**config.mk**
```make
export PLATFORM = asap7
export DESIGN_NAME = updown_counter
export DESIGN_NICKNAME = d
export VERILOG_FILES = /design/src/rtl/updown_counter.sv
export SDC_FILE = /design/constraint.sdc
export NUM_CORES = 1
export LEC_CHECK = 0
export ABC_AREA = 1
export BUFFER_PORTS_ARGS = -buffer_cell BUFx2_ASAP7_75t_R
export CAP_MARGIN = 10
export CORE_MARGIN = 1
export CORE_UTILIZATION = 54
export CORNER = BC
export DETAILED_ROUTE_END_ITERATION = 16
export PLACE_DENSITY = 0.85
export SLEW_MARGIN = 25
export SYNTH_ARGS = -nofsm -noshare
export SYNTH_HDL_FRONTEND = slang
export SYNTH_SLANG_ARGS = --single-unit
```
**constraint.sdc**
```tcl
# times in ps, capacitances in fF
create_clock -name clk -period 215 [get_ports clk]
set_input_delay 10.75 -clock clk [delete_from_list [all_inputs] [get_ports clk]]
set_output_delay 10.75 -clock clk [all_outputs]
set_load 1 [all_outputs]
```
**src/rtl/updown_counter.sv**
```systemverilog
// Parametrised up/down counter with wrap/saturate bounds, terminal-count pulse,
// compare match and sticky overflow. Optional prescaler: define COUNTER_PRESCALE_EN.
module updown_counter #(
    parameter int WIDTH      = 8,
    parameter int MOD_MAX    = 2**WIDTH-1,
    parameter int PRESCALE_W = 4
) (
    input  logic             clk,
    input  logic             reset,
    input  logic [WIDTH-1:0] data,
    input  logic             load,
    input  logic             enable,
    input  logic             up,
    input  logic             saturate,
    input  logic [WIDTH-1:0] cmp_val,
    input  logic             clr_ovf,
`ifdef COUNTER_PRESCALE_EN
    input  logic [PRESCALE_W-1:0] prescale,
`endif
    output logic [WIDTH-1:0] q,
    output logic             tc,
    output logic             match,
    output logic             ovf
);

    localparam logic [WIDTH-1:0] MAX_Q = WIDTH'(MOD_MAX);

    if (WIDTH < 2 || MOD_MAX < 0 || MOD_MAX > 2**WIDTH-1 || PRESCALE_W < 1) begin : g_bad_params
        $error("updown_counter: illegal WIDTH/MOD_MAX/PRESCALE_W combination");
    end

    logic             step;
    logic             at_bound;
    logic [WIDTH-1:0] q_step;
    logic [WIDTH-1:0] load_val;

`ifdef COUNTER_PRESCALE_EN
    logic [PRESCALE_W-1:0] div;
    logic                  div_hit;

    // >= rather than == so a prescale lowered below the current divider steps at once.
    assign div_hit = (div >= prescale);
    assign step    = enable & ~load & div_hit;

    always_ff @(posedge clk) begin
        if (reset || load) begin
            div <= '0;
        end else if (enable) begin
            div <= div_hit ? '0 : div + PRESCALE_W'(1);
        end
    end
`else
    assign step = enable & ~load;
`endif

    // NOTE: every always_comb output gets a default first so no path can infer a latch.
    always_comb begin
        at_bound = 1'b0;
        q_step   = q;
        if (up) begin
            at_bound = (q == MAX_Q);
            q_step   = at_bound ? (saturate ? MAX_Q : '0) : q + WIDTH'(1);
        end else begin
            at_bound = (q == '0);
            q_step   = at_bound ? (saturate ? '0 : MAX_Q) : q - WIDTH'(1);
        end
    end

    // Loads are clamped so q can never leave 0..MOD_MAX.
    assign load_val = (data > MAX_Q) ? MAX_Q : data;

    // NOTE: sequential state uses non-blocking assignments so all registers update together.
    always_ff @(posedge clk) begin
        if (reset) begin
            q   <= '0;
            tc  <= 1'b0;
            ovf <= 1'b0;
        end else begin
            tc <= step & at_bound;
            if (load) begin
                q <= load_val;
            end else if (step) begin
                q <= q_step;
            end
            // A bound event in the same cycle as clr_ovf keeps the flag set.
            if (step && at_bound) begin
                ovf <= 1'b1;
            end else if (clr_ovf) begin
                ovf <= 1'b0;
            end
        end
    end

    assign match = (q == cmp_val);

endmodule

```
==> metrics.md, run 1 <==
| Metric | Value |
|---|---|
| Min-Delay Path Class | input port to register |
| Final hold viol count | 0 |
| Final net count | 203 |
| Clock transition at path regs | 14 ps |
| Commonest non-fill, non-tap cells in the layout | BUFx2 (46), AOI21x1 (20), OAI21x1 (16) |
| Critical Path End Type | output port |
| Fillers | 176 |
| Core Rows | 20 |
| Yosys warning total | 1 |
| Slowest stage delay, CP | 50 ps |
| Initial DRC count | 29 |
| Slew @ Worst Pin | 75.95 ps |
| TNS Setup | 0 ps |
| Register area share after synthesis | 16.72% |
| Post-Syn Area | 17.44 µm² |
| Post-synthesis cell type count | 26 |
| Fmax | 4942 MHz |
| Core ar. | 30.33 µm² |
| Final Skew | 1.412 ps |
| Final WL | 371 µm |
| WL/cell | 1.702 µm |
| Number of remaining DRC errors | 0 |
| Critical Path AT | 192 ps |
| Rel. slew slack | 76.27% |
| Clk sinks | 10 |
| Multi-input gate area | 12.82 µm² |
| Maxcap violations | 0 |
| Number of global-route vias before repair | 1366 |
| IO Pins | 34 |
| Crit path max fanout | 4 |
| Commonest non-fill, non-tap cell in the layout | BUFx2 |
| #FFs+latches synth | 10 |
| Clock root buffer master | BUFx2 |
| Mean number of vias per cell | 6.161 |
| Number of diodes | 0 |
| HPWL Detailed | 292.4 µm |
| H-tree depth | 1 |
| Final Critical Period | 202.3 ps |
| TritonCTS clock tree | built |
| Worst VDD drop | 6.632 mV |
| Post-Syn Nets | 161 |
| Post-cts resize count | 0 |
| Die Span Y | 7.682 µm |
| IO buf count | 33 |
| Gate Count Post-Synth | 138 |
| Syn avg cell area | 0.1264 µm² |
| Slowest-stage cell, CP | DFFHQNx1 |
| Cell Pwr Density | 12060 nW/µm² |
| Fraction of layout cells with a size suffix above 1 | 47.75% |
| Unrepaired setup endpoints after global routing | no |
| GR Overflow Total | 0 |
| Initial Utilization | 57.50% |
| CTS buffer count | 3 |
| Die span in x | 7.682 µm |
| First-pass GRT wire length | 613 µm |
| Final instance area | 21.24 µm² |
| Critical path, cell by cell | BUFx3, XOR2x2, AND4x1, AND5x1, BUFx2 |
| Die area | 59.01 µm² |
| Latest clock arrival within the worst-skew pair | 30 ps |
| GP Congestion | 0.4777 |
| Area grow syn2layout | 21.82% |
| Final Cycle Share | 94.11% |
| Register area | 2.916 µm² |
| Setup-failing EPs final | 0 |
| Initial DRT Pass Iterations | 2 |
| Placed Instance Area | 20.30 µm² |
| Largest net degree at the start of global routing | 11 |
| Leakage power | 12.64 nW |
| Final slew viol count | 0 |
| Via count | 1343 |
| Required time of the critical path | 204 ps |
| Outcome | finished clean |
| Antenna-violating nets left | 0 |
| Worst Setup Start Kind | register |
| CP Class | register to output port |
| CTS Buffer Depth | 2 |
| Total power | 0.2562 mW |
| GRT Total Usage | 8.260% |
[path summary, 6_finish.rpt]
kind | from | to | slack (ps) | cells past startpoint
setup / recovery | q[4] | match | 13 | 5
hold / removal | data[7] | q[7] | 7 | 4
setup reg to reg | q[0] | q[4] | 16 | 8
hold reg to reg | ovf | ovf | 52 | 2
[metal layers]
metal	track usage [%]	vias up	wire length, µm
M7	0	-	0
M6	0	0	0
M5	3.030	0	16
M4	2.261	25	36
M3	17.04	87	191
M2	17.75	697	127
M1	-	534	-
[critical path, delay by kind of cell (launching register included)]
family                 cells  cell delay, ps
XOR/XNOR                   1              25
flip-flops                 1              50
buffers and inverters      2              37
AND/OR/NAND/NOR            2              49
[sequential cells by signal, indices dropped and copies added, names as in the netlist]
signal	cells
tc	1
q	8
ovf	1
[synth_stat cells]
cell,count,area share [%]
BUFx4f,3,2.0
XOR2x2,14,13
BUFx6f,2,1.7
AOI22x1,7,5.9
NOR2x1,5,2.5
NAND2x2,8,6.7
NOR3x1,1,0.92
NAND3x2,1,1.7
NOR2x2,6,5.0
INVx2,5,1.7
AND4x2,1,0.67
BUFx2,1,0.42
AO21x2,1,0.59
AND2x2,1,0.50
BUFx3,1,0.50
AND4x1,1,0.59
NAND2x1,12,6.0
DFFHQNx1,10,17
AO21x1,2,1.0
OA21x2,1,0.59
OAI21x1,16,11
AND3x1,1,0.50
INVx1,14,3.5
AOI21x1,20,13
AND5x1,1,0.67
NAND3x1,3,2.8
[kinds of logic (layout without fill, tap and decap cells)]
kind of cell,after synthesis,after routing,share of synthesized area [%]
xor gates and xnor gates,14,14,12.88
AOI/OAI and AO/OA,47,47,32.11
DFF,10,10,16.72
buffers and inverters,26,66,9.783
and+or+nand+nor,41,41,28.51
[metrics by stage]
step,hold WS [ps],setup WS (ps),utilization (%),instances
2_1_floorplan,14.74,40.96,-,138
3_3_place_gp,27.97,29.51,66.92,205
3_5_place_dp,28.38,27.44,66.92,205
4_1_cts,6.370,12.13,70.05,218
5_1_grt,7.780,7.330,70.05,218
6_report,6.926,12.66,70.05,218
[timing repair]
item / 4_1_cts / 5_1_grt
hold buffers: 10 / 0
endpoints found under the setup margin: 0 / 0
setup buffers: 0 / 0
endpoints found under the hold margin: 9 / 0
[area by class of cell]
cell class                      count  share of cell area [%]
Sequential cell                    10                   13.73
Multi-Input combinational cell    102                   60.33
Tap cell                           40                   5.491
Timing Repair Buffer               44                   15.17
Inverter                           19                   4.255
Clock buffer                        3                   1.030
[power by group]
part	internal (mW)	switching [mW]
sequential	0.0758	0.00977
combinational	0.0555	0.0710
clock	0.0188	0.0253
Power figures use the tool's default switching activity.
==> inputs of run 2 (changes only) <==
--- a/config.mk
+++ b/config.mk
@@ -12,7 +12,7 @@
 export CORE_UTILIZATION = 54
 export CORNER = BC
 export DETAILED_ROUTE_END_ITERATION = 16
-export PLACE_DENSITY = 0.85
+export PLACE_DENSITY = 0.84
 export SLEW_MARGIN = 25
 export SYNTH_ARGS = -nofsm -noshare
 export SYNTH_HDL_FRONTEND = slang
==> run 2 against run 1 <==
Against the previous run: worst setup slack better by 1.8 ps; sequential power hardly changed; fmax is 0.88% higher; power is 6.2% higher; clock skew is 0.69 ps higher; die area stayed put; clock power is 33% higher; via count is 0.15% higher; register-to-register slack worse by 2 ps; non-clock buffer count is 5 higher; count of clock-buffer cells in the layout is 1 higher.
==> metrics.md, run 2 (synthesized netlist as in run 1, its figures left out) <==
| Metric | Value |
|---|---|
| Initial DRC count | 6 |
| Setup-failing EPs final | 0 |
| Slowest-stage cell, CP | DFFHQNx1 |
| Total power | 0.2721 mW |
| H-tree depth | 1 |
| Fmax | 4986 MHz |
| Crit path max fanout | 6 |
| Mean number of vias per cell | 6.004 |
| Via count | 1345 |
| Required time of the critical path | 204 ps |
| Number of global-route vias before repair | 1315 |
| CP Buf/Inv Count | 1 |
| Slew @ Worst Pin | 76.07 ps |
| Cell Pwr Density | 12530 nW/µm² |
| CP Class | register to output port |
| Origin of the worst setup path | q[2] |
| TNS Setup | 0 ps |
| Rel. slew slack | 76.23% |
| Crit path to | match |
| GRT Total Usage | 7.684% |
| IO buf count | 33 |
| Antenna-violating nets left | 0 |
| Final instance area | 21.71 µm² |
| Clk sinks | 10 |
| Final Critical Period | 200.6 ps |
| IO Pins | 34 |
| Fraction of layout cells with a size suffix above 1 | 49.46% |
| Placed Instance Area | 20.21 µm² |
| Die span in x | 7.682 µm |
| Unrepaired setup endpoints after global routing | no |
| WP depth | 4 |
| Final slew viol count | 0 |
| Final Skew | 2.100 ps |
| Largest regs | q (8), ovf (1), tc (1) |
| Number of diodes | 0 |
| Commonest non-fill, non-tap cells in the layout | BUFx2 (52), AOI21x1 (20), OAI21x1 (16) |
| Crit path max-delay family | flip-flops |
| Core Rows | 20 |
| Worst VDD drop | 6.985 mV |
| Max FFs per register | 8 |
| Final Cycle Share | 93.29% |
| WL/cell | 1.563 µm |
| Min-Delay Path Class | input port to register |
| Largest net degree at the start of global routing | 11 |
| Core ar. | 30.33 µm² |
| Latest clock arrival within the worst-skew pair | 31 ps |
| Critical path, cell by cell | XOR2x2, AND4x1, AND5x1, BUFx2 |
| Commonest non-fill, non-tap cell in the layout | BUFx2 |
| Die area | 59.01 µm² |
| Final hold viol count | 0 |
| CTS buffer count | 3 |
| Worst Setup Start Kind | register |
| Final cell utilization of the core | 71.59% |
| CTS Buffer Depth | 2 |
| R2R Setup Slk | 15 ps |
| Leakage power | 12.92 nW |
| Outcome | finished clean |
| Final net count | 208 |
| Reg2Reg Depth | 8 |
| GP Congestion | 0.4716 |
| Critical Path End Type | output port |
| Clock root buffer master | BUFx2 |
| Die Span Y | 7.682 µm |
| First-pass GRT wire length | 582 µm |
| Area grow syn2layout | 24.50% |
| Biggest register | q |
| Initial Utilization | 57.50% |
| Critical Path AT | 190 ps |
| GR Overflow Total | 0 |
| TritonCTS clock tree | built |
| HPWL Detailed | 278.2 µm |
| Reg2reg start | q[4] |
| Number of remaining DRC errors | 0 |
| Slowest stage delay, CP | 62 ps |
| Clock transition at path regs | 18 ps |
| Final WL | 350 µm |
| Maxcap violations | 0 |
| Initial DRT Pass Iterations | 2 |
| Worst flop-to-flop path endpoint | q[5] |
==> run 2: metal layers <==
layer | global-route usage (%) | part of all wire [%] | wire length (µm)
M2 | 15.86 | 37 | 129
M3 | 16.35 | 51 | 177
M4 | 2.261 | 7.7 | 27
M5 | 2.742 | 4.6 | 16
M6 | 0 | 0 | 0
M7 | 0 | 0 | 0
==> run 2: cell type report <==
cell class                      instances  area [µm²]
Multi-Input combinational cell        102       12.82
Fill cell                             177       8.617
Timing Repair Buffer                   49       3.572
Sequential cell                        10       2.916
Tap cell                               40       1.166
Inverter                               19      0.9040
Clock buffer                            4      0.3353
==> run 2: timing repair <==
item / 4_1_cts / 5_1_grt
setup buffers: 0 / 0
endpoints found under the hold margin: 9 / 0
hold buffers: 16 / 0
endpoints found under the setup margin: 0 / 0
resized for setup: 0 / 0
==> run 2: tightest hold or removal path: cells and delay by family <==
family,cells,cell delay [ps]
compound gates,3,26
buf+inv,1,10
==> run 2: worst min path at each step <==
stage	start	endpoint	slack (ps)	cells after the start
floorplan	data[0]	q[0]	15	2
global placement	data[5]	q[5]	28	3
detailed placement	data[1]	q[1]	28	3
CTS	data[7]	q[7]	5	4
global route	data[7]	q[7]	5	4
finish	data[7]	q[7]	5	4
==> run 2: metrics by stage <==
stage / setup slack (ps) / cells / hold WS [ps]
2_1_floorplan: 40.96 / 138 / 14.74
3_3_place_gp: 24.42 / 204 / 28.06
3_5_place_dp: 24.44 / 204 / 28.36
4_1_cts: 14.65 / 224 / 4.881
5_1_grt: 7.420 / 224 / 5.405
6_report: 14.42 / 224 / 4.592
==> run 2: power breakdown <==
group | switching (mW) | internal, mW
clock network | 0.0287 | 0.0299
registers | 0.0103 | 0.0756
logic | 0.0702 | 0.0573
==> inputs of run 3 (changes only) <==
--- a/config.mk
+++ b/config.mk
@@ -12,6 +12,7 @@
 export CORE_UTILIZATION = 54
 export CORNER = BC
 export DETAILED_ROUTE_END_ITERATION = 16
+export MAX_ROUTING_LAYER = M5
 export PLACE_DENSITY = 0.84
 export SLEW_MARGIN = 25
 export SYNTH_ARGS = -nofsm -noshare
==> run 3 against run 2 <==
Against the previous run: clock power about the same; register-to-register slack barely moved; fmax fell by 0.58%; sequential share of layout area unchanged; core utilization did not move; final cell count unchanged; cell area did not move; via count down 1.8%; global-route usage is 2.5 points higher; critical path type unchanged; highest routed layer unchanged.
==> metrics.md, run 3 (synthesized netlist as in run 1, its figures left out) <==
| Metric | Value |
|---|---|
| Final Skew | 2.451 ps |
| P_int | 0.1629 mW |
| Antenna-violating nets left | 0 |
| Cell Pwr Density | 12510 nW/µm² |
| Clock transition at path regs | 18 ps |
| CP Class | register to output port |
| Final Cycle Share | 93.83% |
| GRT Total Usage | 10.21% |
| CTS Buffer Depth | 2 |
| First-pass GRT wire length | 596 µm |
| Postcts setup bufs | 0 |
| Die Span Y | 7.682 µm |
| Crit path to | match |
| Fillers | 165 |
| P_sw | 0.1087 mW |
| CTS buffer count | 3 |
| Number of remaining DRC errors | 0 |
| Startpoint of the worst hold path | data[7] |
| Clock power share | 21.5% |
| Fraction of layout cells with a size suffix above 1 | 49.46% |
| Final net count | 208 |
| Latest clock arrival within the worst-skew pair | 31 ps |
| Comb power frac | 46.8% |
| Number of global-route vias before repair | 1331 |
| Fin worst setup slack | 13.26 ps |
| Final slew viol count | 0 |
| Core Rows | 20 |
| Flop pwr share | 31.7% |
| Final hold viol count | 0 |
| Die span in x | 7.682 µm |
| Initial DRC count | 29 |
| Maxcap violations | 0 |
| Initial DRT Pass Iterations | 4 |
| Core ar. | 30.33 µm² |
| Mean number of vias per cell | 5.897 |
| TNS Setup | 0 ps |
| IO Pins | 34 |
| Worst Setup Start Kind | register |
| Placement Setup Slack | 24.10 ps |
| WL/cell | 1.545 µm |
| Reg2reg start | q[4] |
| Filler-free cell count of the finished design | 224 |
| Fmax | 4957 MHz |
| GR Overflow Total | 0 |
| Origin of the worst setup path | q[2] |
| Final instance area | 21.71 µm² |
| R2R Setup Slk | 14 ps |
| Rel. slew slack | 76.00% |
| Final Critical Period | 201.7 ps |
| Reg2Reg Depth | 8 |
| Number of diodes | 0 |
| Max FFs per register | 8 |
| Largest regs | q (8), ovf (1), tc (1) |
| Setup-failing EPs final | 0 |
| Final WL | 346 µm |
| Switching fraction of total power | 40.02% |
| Commonest non-fill, non-tap cells in the layout | BUFx2 (52), AOI21x1 (20), OAI21x1 (16) |
| Critical Path AT | 191 ps |
| Clock root buffer master | BUFx2 |
| Outcome | finished clean |
| Via count | 1321 |
| Largest net degree at the start of global routing | 11 |
| IO buf count | 33 |
| Leakage power | 12.92 nW |
| Clk sinks | 10 |
| Biggest register | q |
| Crit path max fanout | 6 |
| Critical Path End Type | output port |
| DP Cell Count | 204 |
| Commonest non-fill, non-tap cell in the layout | BUFx2 |
| Worst flop-to-flop path endpoint | q[5] |
| GP Congestion | 0.5280 |
| Die area | 59.01 µm² |
| Cts hold-fix bufs | 16 |
| Area grow syn2layout | 24.50% |
| Min-Delay Path Class | input port to register |
| Worst VDD drop | 6.891 mV |
| TritonCTS clock tree | built |
| H-tree depth | 1 |
| HPWL Detailed | 276 µm |
| Post-cts resize count | 0 |
| Initial Utilization | 57.50% |
| Unrepaired setup endpoints after global routing | no |
| Required time of the critical path | 204 ps |
| Placed Instance Area | 20.21 µm² |
| Slew @ Worst Pin | 76.81 ps |
-- run 3: cell counts in the layout (fill, tap and decap cells not counted) --
Identical to the previous run, type by type.
-- run 3: worst max-delay path, stage by stage, from the launching register on --
cell and delay [ps]:
DFFHQNx1 63, XOR2x2 33, AND4x1 23, AND5x1 26, BUFx2 14
-- run 3: power by group through the flow --
stage               clock network (mW)  registers (mW)  logic (mW)
floorplan                            0          0.0840       0.106
global placement                     0          0.0883       0.118
detailed placement                   0          0.0884       0.120
CTS                             0.0582          0.0860       0.127
global route                    0.0604          0.0865       0.133
finish                          0.0585          0.0860       0.127
-- run 3: layout make-up --
cell class | count | area [µm²] | area share [%]
Sequential cell | 10 | 2.916 | 13.43
Timing Repair Buffer | 49 | 3.572 | 16.45
Clock buffer | 4 | 0.3353 | 1.545
Inverter | 19 | 0.9040 | 4.164
Tap cell | 40 | 1.166 | 5.373
Multi-Input combinational cell | 102 | 12.82 | 59.03
-- run 3: how the worst min path moves through the flow --
| stage | end | slack (ps) | cells after the start |
|---|---|---|---|
| 3_5_place_dp | q[4] | 28 | 3 |
| 2_1_floorplan | q[0] | 15 | 2 |
| 5_1_grt | q[7] | 4 | 4 |
| 4_1_cts | q[7] | 4 | 4 |
| 3_3_place_gp | q[5] | 28 | 3 |
| 6_report | q[7] | 3 | 4 |
-- run 3: metal layers --
metal / track usage (%) / up-vias / wire length (µm)
M6: - / 0 / 0
M2: 17.59 / 680 / 128
M3: 16.35 / 75 / 174
M4: 1.343 / 20 / 24
M1: - / 546 / -
M5: 2.670 / 0 / 18
M7: - / - / 0
-- run 3: stage by stage --
stage	total power, mW	hold slack, ps	utilization (%)
after floorplan	0.1905	14.74	-
after global placement	0.2068	28.08	66.63
after detailed placement	0.2083	28.46	66.63
after CTS	0.2716	3.872	71.59
after global routing	0.2798	3.607	71.59
final	0.2716	3.428	71.59
